File: src/rtl/stream_bitpack_pkg.sv
// Shared types and helpers for the streaming coefficient bit-packer.
// Holds the FSM state encoding, the default polynomial size and a word-count helper.
package bitpack_pkg;

    typedef enum logic [1:0] {
        IDLE,
        RUN,
        FLUSH
    } state_e;

    localparam int N_COEFF_DEF = 256;

    // Packed words needed for one polynomial of N_COEFF_DEF coefficients.
    function automatic int words_for(input int bitlen, input int out_w);
        return (N_COEFF_DEF * bitlen + out_w - 1) / out_w;
    endfunction

endpackage

File: src/rtl/stream_bitpack_shift_acc.sv
// Bit accumulator for stream_bitpack: holds acc/fill and performs the
// output shift and the coefficient insert (shift first, then insert) each cycle.
module bitpack_shift_acc
    import bitpack_pkg::*;
#(
    parameter int COEFF_W = 23,
    parameter int OUT_W   = 64,
    parameter int BLEN_W  = 5,
    parameter int FILL_W  = 7
) (
    input  logic               clk,
    input  logic               rst_n,
    input  logic               i_clr,
    input  logic               i_shift,
    input  logic               i_ins,
    input  logic [COEFF_W-1:0] i_val,
    input  logic [BLEN_W-1:0]  i_len,
    output logic [OUT_W-1:0]   o_word,
    output logic [FILL_W-1:0]  o_fill
);

    localparam int ACC_W = OUT_W + COEFF_W;
    localparam logic [FILL_W-1:0] OW_F = FILL_W'(OUT_W);

    logic [ACC_W-1:0]  r_acc;
    logic [ACC_W-1:0]  w_acc_s;
    logic [ACC_W-1:0]  w_acc_n;
    logic [FILL_W-1:0] r_fill;
    logic [FILL_W-1:0] w_fill_s;
    logic [FILL_W-1:0] w_fill_n;

    // Drop the emitted word, then append the new value just above the remaining bits.
    always_comb begin
        w_acc_s  = r_acc;
        w_fill_s = r_fill;
        if (i_shift) begin
            w_acc_s  = r_acc >> OUT_W;
            w_fill_s = (r_fill >= OW_F) ? (r_fill - OW_F) : '0;
        end
        w_acc_n  = w_acc_s;
        w_fill_n = w_fill_s;
        if (i_ins) begin
            w_acc_n  = w_acc_s | (ACC_W'(i_val) << w_fill_s);
            w_fill_n = w_fill_s + FILL_W'(i_len);
        end
    end

    // Accumulator state; bits above fill are always zero, which gives the flush padding.
    always_ff @(posedge clk or negedge rst_n) begin
        if (!rst_n) begin
            r_acc  <= '0;
            r_fill <= '0;
        end else if (i_clr) begin
            r_acc  <= '0;
            r_fill <= '0;
        end else begin
            r_acc  <= w_acc_n;
            r_fill <= w_fill_n;
        end
    end

    assign o_word = r_acc[OUT_W-1:0];
    assign o_fill = r_fill;

endmodule

File: src/rtl/stream_bitpack.sv
// Streaming polynomial packer: low bitlen bits of each coefficient, little-endian, into OUT_W words.
// Optional STREAM_BITPACK_OFFSET_EN packs (bound - coeff) through one registered input stage.
module stream_bitpack
    import bitpack_pkg::*;
#(
    parameter int COEFF_W = 23,
    parameter int OUT_W   = 64,
    parameter int N_COEFF = N_COEFF_DEF,
    parameter int BLEN_W  = 5
) (
    input  logic               clk,
    input  logic               rst_n,
    input  logic               start,
    input  logic [BLEN_W-1:0]  bitlen,
    input  logic [COEFF_W-1:0] bound,
    input  logic               in_valid,
    output logic               in_ready,
    input  logic [COEFF_W-1:0] in_coeff,
    output logic               out_valid,
    input  logic               out_ready,
    output logic [OUT_W-1:0]   out_data,
    output logic               out_last,
    output logic               busy,
    output logic               done,
    output logic               err
);

    localparam int ACC_W  = OUT_W + COEFF_W;
    localparam int FILL_W = $clog2(ACC_W + 1);
    localparam int CNT_W  = $clog2(N_COEFF + 1);
    localparam logic [FILL_W-1:0] OW_F   = FILL_W'(OUT_W);
    localparam logic [CNT_W-1:0]  LAST_C = CNT_W'(N_COEFF - 1);

    if (COEFF_W > OUT_W) begin : g_bad_width
        $error("stream_bitpack: COEFF_W must not exceed OUT_W");
    end

    state_e             r_state;
    state_e             w_next;
    logic [BLEN_W-1:0]  r_bitlen;
    logic [CNT_W-1:0]   r_count;
    logic               r_err;
    logic               r_done;
    logic [FILL_W-1:0]  w_fill;
    logic [COEFF_W-1:0] w_mask;
    logic [COEFF_W-1:0] w_ins_val;
    logic               w_legal;
    logic               w_start_ok;
    logic               w_ins_ok;
    logic               w_ins;
    logic               w_last_ins;
    logic               w_in_fire;
    logic               w_out_fire;

    assign w_legal    = (bitlen != '0) && (bitlen <= BLEN_W'(COEFF_W));
    assign w_start_ok = start && w_legal && (r_state == IDLE);
    assign w_mask     = (COEFF_W'(1) << r_bitlen) - COEFF_W'(1);
    assign w_in_fire  = in_valid && in_ready;
    assign w_out_fire = out_valid && out_ready;
    assign w_last_ins = w_ins && (r_count == LAST_C);

`ifdef STREAM_BITPACK_OFFSET_EN
    logic               r_pv;
    logic [COEFF_W-1:0] r_pval;
    logic [COEFF_W-1:0] r_bound;
    logic [CNT_W-1:0]   r_in_cnt;

    assign w_ins     = r_pv && w_ins_ok;
    assign w_ins_val = r_pval;

    // Offset subtract stage; holds one coefficient until the accumulator takes it.
    always_ff @(posedge clk or negedge rst_n) begin
        if (!rst_n) begin
            r_pv     <= 1'b0;
            r_pval   <= '0;
            r_bound  <= '0;
            r_in_cnt <= '0;
        end else if (w_start_ok) begin
            r_pv     <= 1'b0;
            r_bound  <= bound;
            r_in_cnt <= '0;
        end else begin
            if (w_in_fire) begin
                r_pv     <= 1'b1;
                r_pval   <= (r_bound - in_coeff) & w_mask;
                r_in_cnt <= r_in_cnt + 1'b1;
            end else if (w_ins) begin
                r_pv <= 1'b0;
            end
        end
    end
`else
    logic w_unused_bound;

    assign w_unused_bound = ^bound;
    assign w_ins          = w_in_fire;
    assign w_ins_val      = in_coeff & w_mask;
`endif

    bitpack_shift_acc #(
        .COEFF_W (COEFF_W),
        .OUT_W   (OUT_W),
        .BLEN_W  (BLEN_W),
        .FILL_W  (FILL_W)
    ) u_acc (
        .clk     (clk),
        .rst_n   (rst_n),
        .i_clr   (w_start_ok),
        .i_shift (w_out_fire),
        .i_ins   (w_ins),
        .i_val   (w_ins_val),
        .i_len   (r_bitlen),
        .o_word  (out_data),
        .o_fill  (w_fill)
    );

    // FSM state register.
    always_ff @(posedge clk or negedge rst_n) begin
        if (!rst_n) r_state <= IDLE;
        else        r_state <= w_next;
    end

    // FSM next state: run until all coefficients are in, flush until last word leaves.
    always_comb begin
        w_next = r_state;
        unique case (r_state)
            IDLE:    if (w_start_ok) w_next = RUN;
            RUN:     if (w_last_ins) w_next = FLUSH;
            FLUSH:   if ((w_out_fire && out_last) || (w_fill == '0)) w_next = IDLE;
            default: w_next = IDLE;
        endcase
    end

    // FSM outputs and handshakes; in_ready sees out_ready combinationally.
    always_comb begin
        out_valid = (w_fill >= OW_F) || ((r_state == FLUSH) && (w_fill != '0));
        out_last  = out_valid && (r_state == FLUSH) && (w_fill <= OW_F);
        busy      = (r_state != IDLE);
        w_ins_ok  = (w_fill < OW_F) || (out_valid && out_ready);
`ifdef STREAM_BITPACK_OFFSET_EN
        in_ready  = (r_state == RUN) && (r_in_cnt != CNT_W'(N_COEFF)) &&
                    (!r_pv || w_ins_ok);
`else
        in_ready  = (r_state == RUN) && w_ins_ok;
`endif
    end

    // Per-polynomial settings, coefficient counter, sticky error and done pulse.
    always_ff @(posedge clk or negedge rst_n) begin
        if (!rst_n) begin
            r_bitlen <= '0;
            r_count  <= '0;
            r_err    <= 1'b0;
            r_done   <= 1'b0;
        end else begin
            r_done <= (r_state == FLUSH) && w_out_fire && out_last;
            if (start && (r_state == IDLE)) r_err <= !w_legal;
            if (w_start_ok) begin
                r_bitlen <= bitlen;
                r_count  <= '0;
            end else if (w_ins) begin
                r_count <= r_count + 1'b1;
            end
        end
    end

    assign done = r_done;
    assign err  = r_err;

endmodule

File: config.mk
export PLATFORM = ihp-sg13g2
export DESIGN_NAME = stream_bitpack
export DESIGN_NICKNAME = d
export VERILOG_FILES = /design/src/rtl/stream_bitpack_pkg.sv /design/src/rtl/stream_bitpack_shift_acc.sv /design/src/rtl/stream_bitpack.sv
export SDC_FILE = /design/constraint.sdc
export NUM_CORES = 1
export LEC_CHECK = 0
export ABC_AREA = 1
export BUFFER_PORTS_ARGS = -buffer_cell sg13g2_buf_4
export CORE_AREA = 22 22 203 206
export DETAILED_ROUTE_END_ITERATION = 12
export DIE_AREA = 0 0 225 228
export HOLD_SLACK_MARGIN = 0.05
export SYNTH_ARGS = -nofsm -noshare
export SYNTH_HDL_FRONTEND = slang
export SYNTH_SLANG_ARGS = --single-unit
export TNS_END_PERCENT = 20
File: constraint.sdc
create_clock -name clk -period 2.7 [get_ports clk]
set_input_delay 0.27 -clock clk [delete_from_list [all_inputs] [get_ports clk]]
set_output_delay 0.27 -clock clk [all_outputs]
set_load 0.03 [all_outputs]
==> reports/results.ini, run 1 <==
[cts]
clk_pin_slew_ns = 0.03
htreeDepth = 4
clk_latency_ns = 0.31
cts_buffers = 17
cts_sinks = 112
clk_path_buf_depth = 2
clockRootBuffer = buf_8
post_cts_resized = 0
tritoncts = done
postCtsSetupRepairBufs = 0
hold_buffers = 0

[routing]
wl_per_cell_microns = 27.3
dr.first_iter.drc_count = 391
dr.pass1.iters = 5
metal3WireLength_mm = 16.9
wl_metal4_mm = 1.10
ant_nets = 0
remaining_drc_errors = 0
via_count = 7672
metal2_length_mm = 15.6
wl_mm = 33.6
via_per_inst = 6.25

[setup_path]
cp_max_fo = 8
cpPeakStageDelay_ns = 0.37
critPathBufInv = 1
crit_type = reg2reg
crit_slowest_cell = nand4_1
cp-start-kind = flip-flop
arrival_ns = 2.43
worst-endpoint-required_ns = 2.88
critPathTopFamily = simple AND/OR/NAND/NOR gates
path_common_cell = nand3_1
end_kind = flip-flop
worstPathCellList = nor2_2 -> nand3_1 -> nand4_1 -> nand2_2 -> buf_1 -> nand2b_1 -> nand3_1 -> nand3_1 -> nand3_1 -> nand3_1 -> o21ai_1 -> nor2_1 -> nor2_2

[logic_synthesis]
synth_seq_area_share_pct = 38.0
syn_inst = 1125
yosys.area_share.simple_pct = 39.0
yosysUniqueCellTypes = 33
synth_comb_area_leader = simple AND/OR/NAND/NOR gates
ys_warn_count = 1
ys_ff_latch = 112
syn_nets = 1181
syn_area_sq_mm = 0.0144
synth-compound-area-share_pct = 9.93
synth_xor_xnor_area_share_pct = 0.101
synthMuxAreaShare_pct = 0
syn_avg_cell_area_sq_um = 12.8

[die]
core.rowCount = 48
die_y_microns = 228
die_width_microns = 225
fp.coreArea_sq_mm = 0.0327
dieArea_sq_mm = 0.0513
ioPinCount = 126
taps = 0
start_util_pct = 44.1

[sta]
tightest_slew_ns = 0.419
clock_skew_ns = 0.0140
finalCritPeriodShare_pct = 83.2
final.setup.tns_ns = 0
maxSlewHeadroom_pct = 83.3
finalMaxSlewViolations = 0
setup_viol = 0
finalCriticalPeriod_ns = 2.25
drv_fanout = 1
rsz0062_at_grt = false
fmax_ghz = 0.445
hold_viol = 0

[global_route]
grt_pass1_vias = 7914
grt_overflow_total = 0
antenna_found_initial = 0
grt_pass1_wl_mm = 52.0
grt_max_degree = 17
grtUsageTotal_pct = 8.81

[power_and_ir_drop]
irDropWorstVdd_v = 0.0124
total_power_w = 0.00962
leakage_nw = 1120
cellPowerDensity_mw_per_mm2 = 599

[final_layout]
drive_gt1_share_pct = 15.2
layout_common_cells = 236 x nand2_1, 219 x nand3_1, 113 x buf_1
fin_util_pct = 49.0
layout_commonest_cell = nand2_1
final_cell_count_no_fill = 1227
synthToLayoutAreaGrowth_pct = 11.2
n_antenna_cell = 0
nNetsFinal = 1285

[outcome]
status = finished, violations left
violations = max-fanout violations

[place]
dp_hpwl_mm = 28.2
port-buffer-count = 102
dp.cells = 1210
routabilityCongestion = 0.579

[job]
cap_violations = 0

[worst_hold_path]
hold_path.class = in2reg

[Yosys cell counts (all sizes together)]
cell type	n	share of area [%]
nor2b	20	1.3
dlygate4sd2	1	0.10
nand2	262	14
nand3b	5	0.44
nor3	20	1.3
buf	137	10
nor4	1	0.075
dfrbpq	112	38
o21ai	41	2.6
xnor2	1	0.10
a21o	2	0.18
nand4	18	1.4
and2	3	0.19
or2	1	0.063
nand3	219	14
inv	57	2.6
nor2	77	4.2
nand2b	37	2.4
a22oi	13	0.98
a21oi	98	6.2
[power by group]
| group | switching (W) | internal, W |
|---|---|---|
| combinational | 0.00297 | 0.00170 |
| sequential | 0.000341 | 0.00326 |
| clock | 0.000451 | 0.000888 |
| total | 0.00376 | 0.00585 |
[cell type report]
type	instances	area, sq um
clock buffers	17	749
fillers	2043	16700
inverters	57	370
multi-input cells	818	7070
flip-flops and latches	112	5490
repair buffers	223	2370
[state kept, by name (all words and copies together), names as in the netlist]
signal	count
r_state	2
u_acc.r_acc	87
err	1
u_acc.o_fill	7
done	1
r_count	9
r_bitlen	5
[path summary, 6_finish.rpt]
| kind | start | end | slack, ns | depth (start not counted) |
|---|---|---|---|---|
| max | u_acc.o_fill[0] | u_acc.r_acc[41] | 0.45 | 13 |
| min reg2reg | u_acc.r_acc[86] | u_acc.r_acc[86] | 0.29 | 2 |
| min in group asynchronous | rst_n | u_acc.r_acc[43] | 0.19 | 1 |
| max reg2reg | u_acc.o_fill[0] | u_acc.r_acc[41] | 0.45 | 13 |
| min | bitlen[1] | r_bitlen[1] | 0.15 | 3 |
| max in group asynchronous | rst_n | u_acc.r_acc[29] | 1.80 | 4 |
[worst register-to-register path, delay by kind of cell (launching register included)]
kind,cells,stage delay [ns]
AO/OA/AOI/OAI,1,0.14
buffers and inverters,1,0.23
flip-flops,1,0.27
AND/OR/NAND/NOR,11,1.50
[through the flow]
step           instance area, sq um  setup WS, ns  hold WS (ns)
2_1_floorplan                 14400          1.17         0.259
3_3_place_gp                  15300         0.540         0.273
3_5_place_dp                  15300         0.507         0.275
4_1_cts                       16100         0.486         0.138
5_1_grt                       16100         0.242         0.126
6_report                      16100         0.452         0.151
[cells by family after synthesis]
kind of cell	count (synthesis)
AOI/OAI and AO/OA	154
xor gates and xnor gates	1
buffers and inverters	195
DFF	112
and+or+nand+nor	663
[per-layer routing]
layer / share of wire [%] / global-route usage [%]
Metal3: 50 / 15.5
Metal2: 46 / 20.1
Metal4: 3.3 / 0.0348
Metal5: 0.092 / 0
Note: power is estimated with default switching activity, not from simulation.
==> inputs of run 2 (changes only) <==
--- a/config.mk
+++ b/config.mk
@@ -5,11 +5,11 @@
 export SDC_FILE = /design/constraint.sdc
 export NUM_CORES = 1
 export LEC_CHECK = 0
-export ABC_AREA = 1
+export ABC_AREA = 0
 export BUFFER_PORTS_ARGS = -buffer_cell sg13g2_buf_4
-export CORE_AREA = 22 22 203 206
+export CORE_AREA = 22 22 202 205
 export DETAILED_ROUTE_END_ITERATION = 12
-export DIE_AREA = 0 0 225 228
+export DIE_AREA = 0 0 224 227
 export HOLD_SLACK_MARGIN = 0.05
 export SYNTH_ARGS = -nofsm -noshare
 export SYNTH_HDL_FRONTEND = slang
==> constraint.sdc (replaced) <==
create_clock -name clk -period 2.1 [get_ports clk]
set_input_delay 0.21 -clock clk [delete_from_list [all_inputs] [get_ports clk]]
set_output_delay 0.21 -clock clk [all_outputs]
set_load 0.03 [all_outputs]
==> reports/results.ini, run 2 <==
[setup_path]
worstPathCellList = nand2b_1 -> o21ai_1 -> buf_1 -> mux2_1 -> o21ai_1 -> buf_1 -> o21ai_1 -> o21ai_1  ; was nor2_2 -> nand3_1 -> nand4_1 -> nand2_2 -> buf_1 -> nand2b_1 -> nand3_1 -> nand3_1 -> nand3_1 -> nand3_1 -> o21ai_1 -> nor2_1 -> nor2_2
worst-endpoint-required_ns = 2.28  ; was 2.88 ns
cp-start-kind = flip-flop  ; unchanged
end_kind = flip-flop  ; unchanged
arrival_ns = 2.16  ; was 2.43 ns
crit_slowest_cell = o21ai_1  ; was nand4_1
cpPeakStageDelay_ns = 0.45  ; was 0.37 ns
crit_type = reg2reg  ; unchanged
cp_max_fo = 8  ; unchanged
path_common_cell = o21ai_1  ; was nand3_1

[logic_synthesis]
synth.area.top_cells = dfrbpq_1 38%, mux2_1 5.3%, o21ai_1 5.3%  ; was dfrbpq_1 38%, nand3_1 14%, nand2_1 12%
syn_inst = 972  ; was 1125
ys.flop_type = dfrbpq_1  ; unchanged
synth_seq_area_share_pct = 38.3  ; was 38.0%
ys_warn_count = 1  ; unchanged
yosysUniqueCellTypes = 40  ; was 33
synth_top_area_share_pct = 38.3  ; was 38.0%
syn_avg_cell_area_sq_um = 14.7  ; was 12.8 sq um
yosys.cell_count.top_type = dfrbpq_1  ; was nand2_1
syn_area_sq_mm = 0.0143  ; was 0.0144 sq mm
yosys.area.top_type = dfrbpq_1  ; unchanged
ys_ff_latch = 112  ; unchanged
synth_commonest_cells = 112 x dfrbpq_1, 95 x nand2_1, 94 x buf_1, 84 x o21ai_1, 83 x nor2_1  ; was 236 x nand2_1, 219 x nand3_1, 112 x dfrbpq_1, 97 x a21oi_1, 89 x buf_1
syn_nets = 1028  ; was 1181

[place]
place_area_sq_mm = 0.0156  ; was 0.0153 sq mm
routabilityCongestion = 0.550  ; was 0.579
port-buffer-count = 102  ; unchanged
dp_hpwl_mm = 29.9  ; was 28.2 mm
dp_slack_ns = 0.156  ; was 0.507 ns

[power_and_ir_drop]
total_power_w = 0.0116  ; was 0.00962 W
cellPowerDensity_mw_per_mm2 = 712  ; was 599 mW/mm^2
irDropWorstVdd_v = 0.0149  ; was 0.0124 V
leakage_nw = 1110  ; was 1120 nW

[sta]
setup_viol = 0  ; unchanged
maxSlewHeadroom_pct = 80.8  ; was 83.3%
fin_ws_ns = 0.122  ; was 0.452 ns
fmax_ghz = 0.506  ; was 0.445 GHz
hold_viol = 0  ; unchanged
finalMaxSlewViolations = 0  ; unchanged
clock_skew_ns = 0.0127  ; was 0.0140 ns
rsz0062_at_grt = false  ; unchanged
finalCritPeriodShare_pct = 94.2  ; was 83.2%
drv_fanout = 1  ; unchanged
final.setup.tns_ns = 0  ; unchanged
finalCriticalPeriod_ns = 1.98  ; was 2.25 ns
tightest_slew_ns = 0.482  ; was 0.419 ns

[cts]
clk_pin_slew_ns = 0.03  ; about the same
clk_path_buf_depth = 2  ; unchanged
clk_latency_ns = 0.31  ; about the same
tritoncts = done  ; unchanged
htreeDepth = 4  ; unchanged
cts_sinks = 112  ; unchanged
hold_buffers = 0  ; unchanged
cts_buffers = 17  ; unchanged
post_cts_resized = 0  ; unchanged
postCtsSetupRepairBufs = 0  ; unchanged
clockRootBuffer = buf_8  ; unchanged

[die]
ioPinCount = 126  ; unchanged
start_util_pct = 43.9  ; was 44.1%
fp.coreArea_sq_mm = 0.0326  ; was 0.0327 sq mm
dieArea_sq_mm = 0.0508  ; was 0.0513 sq mm
core.rowCount = 48  ; unchanged
die_width_microns = 224  ; was 225 microns
die_y_microns = 227  ; was 228 microns
taps = 0  ; unchanged

[final_layout]
fin_area_sq_mm = 0.0163  ; was 0.0161 sq mm
drive_gt1_share_pct = 15.2  ; about the same
regMostFlops = u_acc.r_acc  ; unchanged
layout_commonest_cell = buf_1  ; was nand2_1
layout_common_cells = 142 x buf_1, 112 x dfrbpq_1, 104 x buf_4  ; was 236 x nand2_1, 219 x nand3_1, 113 x buf_1
nNetsFinal = 1161  ; was 1285
n_antenna_cell = 0  ; unchanged
synthToLayoutAreaGrowth_pct = 14.2  ; was 11.2%
fin_util_pct = 50.2  ; was 49.0%
largest_reg_flops = 87  ; unchanged

[global_route]
grt_pass1_wl_mm = 55.0  ; was 52.0 mm
grt_overflow_total = 0  ; unchanged
antenna_found_initial = 0  ; unchanged
grtUsageTotal_pct = 9.60  ; was 8.81%
grt_pass1_vias = 7626  ; was 7914
grt_max_degree = 17  ; unchanged

[routing]
dr.first_iter.drc_count = 459  ; was 391
via_per_inst = 6.83  ; was 6.25
wl_mm = 36.8  ; was 33.6 mm
wl_per_cell_microns = 33.4  ; was 27.3 microns
dr.pass1.iters = 4  ; was 5
remaining_drc_errors = 0  ; unchanged
ant_nets = 0  ; unchanged
via_count = 7539  ; was 7672

[outcome]
violations = max-fanout violations  ; unchanged
status = finished, violations left  ; unchanged

[job]
cap_violations = 0  ; unchanged

[worst_hold_path]
hold_path.class = in2reg  ; unchanged

## run 2: cell types whose count changed in the layout (fill, tap and decap cells not counted), moves of 29 or more
cell | previous run | this run
a21oi_1 | 97 | 53
and2_1 | 3 | 37
nand3_1 | 219 | 29
nand2_1 | 236 | 95
buf_1 | 113 | 142
a22oi_1 | 13 | 59
a221oi_1 | 0 | 32
mux2_1 | 0 | 42
a21o_1 | 2 | 39
o21ai_1 | 41 | 84
## run 2: routing by layer
layer / track usage, % / wire, microns / up-vias
Metal5: 0 / 28 / -
Metal4: 0.385 / 1910 / 5
Metal3: 16.5 / 17700 / 285
Metal2: 22.2 / 17100 / 3542
Metal1: - / - / 3707
## run 2: final timing paths
check	slack [ns]	cells after the start	start	end
hold / removal	0.08	3	bitlen[1]	r_bitlen[1]
setup / recovery	0.12	8	r_state[0]	u_acc.r_acc[38]
max in group asynchronous	1.31	4	rst_n	u_acc.r_acc[62]
setup reg to reg	0.12	8	r_state[0]	u_acc.r_acc[38]
min in group asynchronous	0.13	1	rst_n	err
hold reg to reg	0.28	1	u_acc.r_acc[86]	u_acc.r_acc[86]
## run 2: critical path: cells and delay by family (launching register included)
family	cells	cell delay, ns
mux	1	0.24
simple gates	1	0.19
flops	1	0.20
compound gates	4	0.83
buf+inv	2	0.40
## run 2: through the flow
step / std cells / hold slack [ns]
CTS: 1103 / 0.0644
global placement: 1086 / 0.264
global route: 1103 / 0.0545
floorplan: 972 / 0.254
detailed placement: 1086 / 0.280
finish: 1103 / 0.0752
## run 2: power by group
| group | switching, W | internal, W |
|---|---|---|
| Combinational | 0.00324 | 0.00226 |
| Sequential | 0.000398 | 0.00401 |
| Clock | 0.000591 | 0.00114 |
## run 2: final cells by class
| cell class | instances | area [sq um] |
|---|---|---|
| fillers | 1921 | 16200 |
| multi-input cells | 680 | 7230 |
| flip-flops and latches | 112 | 5490 |
| repair buffers | 261 | 2690 |
| clock buffers | 17 | 749 |
| inverters | 33 | 181 |
## run 2: cell families (layout without fill, tap and decap cells)
group / count (synthesis) / count (layout) / synth area share (%)
compound gates: 274 / 274 / 20.6
xor+xnor: 17 / 17 / 1.72
buf+inv: 180 / 311 / 11.1
flops: 112 / 112 / 38.3
mux: 55 / 55 / 8.28
simple gates: 334 / 334 / 20.0
==> inputs of run 3 (changes only) <==
--- a/config.mk
+++ b/config.mk
@@ -7,11 +7,14 @@
 export LEC_CHECK = 0
 export ABC_AREA = 0
 export BUFFER_PORTS_ARGS = -buffer_cell sg13g2_buf_4
-export CORE_AREA = 22 22 202 205
+export CORE_AREA = 22 22 204 207
 export DETAILED_ROUTE_END_ITERATION = 12
-export DIE_AREA = 0 0 224 227
+export DIE_AREA = 0 0 226 229
 export HOLD_SLACK_MARGIN = 0.05
+export MAX_ROUTING_LAYER = Metal4
+export RECOVER_POWER = 25
 export SYNTH_ARGS = -nofsm -noshare
 export SYNTH_HDL_FRONTEND = slang
+export SYNTH_HIERARCHICAL = 1
 export SYNTH_SLANG_ARGS = --single-unit
 export TNS_END_PERCENT = 20
==> reports/results.ini, run 3 <==
[outcome]
status = finished, violations left  ; unchanged
violations = max-fanout violations  ; unchanged

[sta]
drv_fanout = 1  ; unchanged
setup_viol = 0  ; unchanged
finalMaxSlewViolations = 0  ; unchanged
rsz0062_at_grt = true  ; was false
tightest_slew_ns = 0.326  ; was 0.482 ns
hold_viol = 0  ; unchanged
fin_ws_ns = 0.0189  ; was 0.122 ns
finalCritPeriodShare_pct = 99.1  ; was 94.2%
clock_skew_ns = 0.0126  ; was 0.0127 ns
fmax_ghz = 0.481  ; was 0.506 GHz
maxSlewHeadroom_pct = 87.0  ; was 80.8%
finalCriticalPeriod_ns = 2.08  ; was 1.98 ns

[routing]
remaining_drc_errors = 0  ; unchanged
wl_mm = 38.1  ; was 36.8 mm
dr.first_iter.drc_count = 490  ; was 459
wl_per_cell_microns = 30.4  ; was 33.4 microns
via_per_inst = 6.68  ; was 6.83
dr.pass1.iters = 5  ; was 4
via_count = 8374  ; was 7539
ant_nets = 0  ; unchanged

[logic_synthesis]
ys.flop_type = dfrbpq_1  ; unchanged
ys_ff_latch = 112  ; unchanged
yosys.cell_count.top_type = buf_1  ; was dfrbpq_1
synth.area.top_cells = dfrbpq_1 38%, o21ai_1 6.9%, buf_1 6.2%  ; was dfrbpq_1 38%, mux2_1 5.3%, o21ai_1 5.3%
synth_commonest_cells = 125 x buf_1, 112 x dfrbpq_1, 111 x o21ai_1, 92 x nand2_1, 85 x nor2_1  ; was 112 x dfrbpq_1, 95 x nand2_1, 94 x buf_1, 84 x o21ai_1, 83 x nor2_1
synth_seq_area_share_pct = 37.6  ; was 38.3%
syn_nets = 1099  ; was 1028
syn_inst = 1043  ; was 972
yosysUniqueCellTypes = 35  ; was 40
ys_warn_count = 4  ; was 1
synth_top_area_share_pct = 37.6  ; was 38.3%
syn_avg_cell_area_sq_um = 14.0  ; was 14.7 sq um
yosys.area.top_type = dfrbpq_1  ; unchanged
syn_area_sq_mm = 0.0146  ; was 0.0143 sq mm

[final_layout]
drive_gt1_share_pct = 18.1  ; was 15.2%
layout_common_cells = 170 x buf_1, 112 x dfrbpq_1, 111 x o21ai_1, 111 x buf_4, 89 x nand2_1  ; was 142 x buf_1, 112 x dfrbpq_1, 104 x buf_4
layout_commonest_cell = buf_1  ; unchanged
nNetsFinal = 1312  ; was 1161
largest_reg_flops = 87  ; unchanged
fin_area_sq_mm = 0.0179  ; was 0.0163 sq mm
fillCellCount = 1931  ; was 1921
synthToLayoutAreaGrowth_pct = 22.4  ; was 14.2%
fin_util_pct = 54.2  ; was 50.2%
regMostFlops = u_acc/r_acc  ; was u_acc.r_acc
n_antenna_cell = 0  ; unchanged

[place]
place_area_sq_mm = 0.0167  ; was 0.0156 sq mm
dp_hpwl_mm = 30.5  ; was 29.9 mm
port-buffer-count = 102  ; unchanged
routabilityCongestion = 0.681  ; was 0.550
dp_slack_ns = -0.0814  ; was 0.156 ns

[setup_path]
arrival_ns = 2.27  ; was 2.16 ns
ff2ff_path_depth = 15  ; was 8
worst-endpoint-required_ns = 2.29  ; was 2.28 ns
cp-start-kind = flip-flop  ; unchanged
end_kind = flip-flop  ; unchanged
crit_type = reg2reg  ; unchanged
cp_max_fo = 8  ; unchanged

[die]
fp.coreArea_sq_mm = 0.0330  ; was 0.0326 sq mm
die_width_microns = 226  ; was 224 microns
start_util_pct = 44.2  ; was 43.9%
taps = 0  ; unchanged
ioPinCount = 126  ; unchanged
dieArea_sq_mm = 0.0518  ; was 0.0508 sq mm
die_y_microns = 229  ; was 227 microns
core.rowCount = 48  ; unchanged

[power_and_ir_drop]
clkPwrFrac_pct = 12.4  ; was 14.9%
total_power_w = 0.0140  ; was 0.0116 W
cellPowerDensity_mw_per_mm2 = 782  ; was 712 mW/mm^2
p_comb_share_pct = 55.7  ; was 47.3%
pwr-share-seq_pct = 31.9  ; was 37.8%
irDropWorstVdd_v = 0.0250  ; was 0.0149 V
leakage_nw = 1050  ; was 1110 nW
p_int_w = 0.00862  ; was 0.00741 W
power_switching_w = 0.00537  ; was 0.00423 W
swShare_pct = 38.4  ; was 36.4%

[cts]
clk_pin_slew_ns = 0.03  ; about the same
cts_buffers = 17  ; unchanged
tritoncts = done  ; unchanged
clk_latency_ns = 0.31  ; about the same
cts_sinks = 112  ; unchanged
clk_path_buf_depth = 2  ; unchanged
clockRootBuffer = buf_8  ; unchanged
htreeDepth = 4  ; unchanged

[worst_hold_path]
hold_path.class = in2reg  ; unchanged
hold-path-cell-count = 4  ; was 3

[global_route]
grt_pass1_wl_mm = 58.2  ; was 55.0 mm
grt_overflow_total = 0  ; unchanged
grt_max_degree = 17  ; unchanged
grtUsageTotal_pct = 13.6  ; was 9.60%
antenna_found_initial = 0  ; unchanged
grt_pass1_vias = 8374  ; was 7626

[job]
cap_violations = 0  ; unchanged

==> run 3: cell count changes after synthesis, moves of 10 or more <==
cell      previous run  this run
a21o_1              39        21
a221oi_1            32        44
buf_1               94       125
buf_4               12         2
nand2b_1            14        36
nand3_1             29        17
nor2b_1              7        28
nor3_1              14        24
o21ai_1             84       111
==> run 3: final cells by class <==
cell class | count | area [sq um] | share of cell area, %
clock buffer | 17 | 749 | 4.19
timing repair buffer | 350 | 3710 | 20.8
multi-input combinational | 736 | 7720 | 43.2
sequential | 112 | 5490 | 30.7
inverter | 39 | 216 | 1.21
==> run 3: cells by family (layout without fill, tap and decap cells) <==
logic type / count (synthesis) / in the layout / synth area share, %
compound gates: 298 / 298 / 21.5
xor+xnor: 12 / 12 / 1.19
buf+inv: 195 / 406 / 10.2
flops: 112 / 112 / 37.6
mux: 51 / 51 / 7.70
simple gates: 375 / 375 / 21.9
==> run 3: critical path: stages (launching register included) <==
cell	delay, ns
dfrbpq_1	0.18
nor4_2	0.17
nand2_2	0.08
a21o_2	0.14
and2_1	0.09
nor2b_2	0.12
buf_8	0.10
nor2_2	0.11
buf_8	0.12
a221oi_1	0.09
buf_2	0.13
mux2_1	0.14
o21ai_1	0.16
buf_4	0.16
o21ai_1	0.07
a21o_1	0.11
==> run 3: worst paths after layout <==
kind                                      start         endpoint  slack, ns
max in group asynchronous                 rst_n      r_bitlen[0]       1.12
worst min register to register  u_acc/r_acc[60]  u_acc/r_acc[60]       0.28
min in group asynchronous                 rst_n  u_acc/r_acc[84]       0.34
worst max register to register  u_acc/o_fill[4]  u_acc/r_acc[40]       0.02
worst min-delay path                   in_valid       r_count[0]       0.16
worst max-delay path            u_acc/o_fill[4]  u_acc/r_acc[40]       0.02
==> run 3: routing by layer <==
layer / up-vias / routed length, microns / GRT usage [%]
Metal1: 4124 / - / -
Metal2: 3949 / 18000 / 22.8
Metal3: 301 / 18100 / 16.6
Metal4: 0 / 2030 / 0.580
Metal5: - / 0 / -
==> run 3: through the flow <==
| stage | cells | hold WS [ns] | TNS (ns) |
|---|---|---|---|
| floorplan | 1043 | 0.260 | 0 |
| global placement | 1216 | 0.276 | -0.136 |
| detailed placement | 1216 | 0.277 | -0.521 |
| CTS | 1237 | 0.0566 | 0 |
| global route | 1254 | 0.124 | -2.76 |
| finish | 1254 | 0.163 | 0 |
==> run 3: what timing repair did <==
action,4_1_cts,5_1_grt
setup buffers,4,10
setup endpoints to repair,39,87
resized for setup,4,43
hold buffers,0,7
pin swaps,3,31
hold endpoints to repair,0,7
==> run 3: power by group through the flow <==
stage	combinational (W)	sequential (W)	clock, W
after CTS	0.00743	0.00447	0.00176
after detailed placement	0.00737	0.00449	0
after global routing	0.00839	0.00454	0.00184
after floorplan	0.00479	0.00434	0
after global placement	0.00730	0.00448	0
final	0.00780	0.00447	0.00173
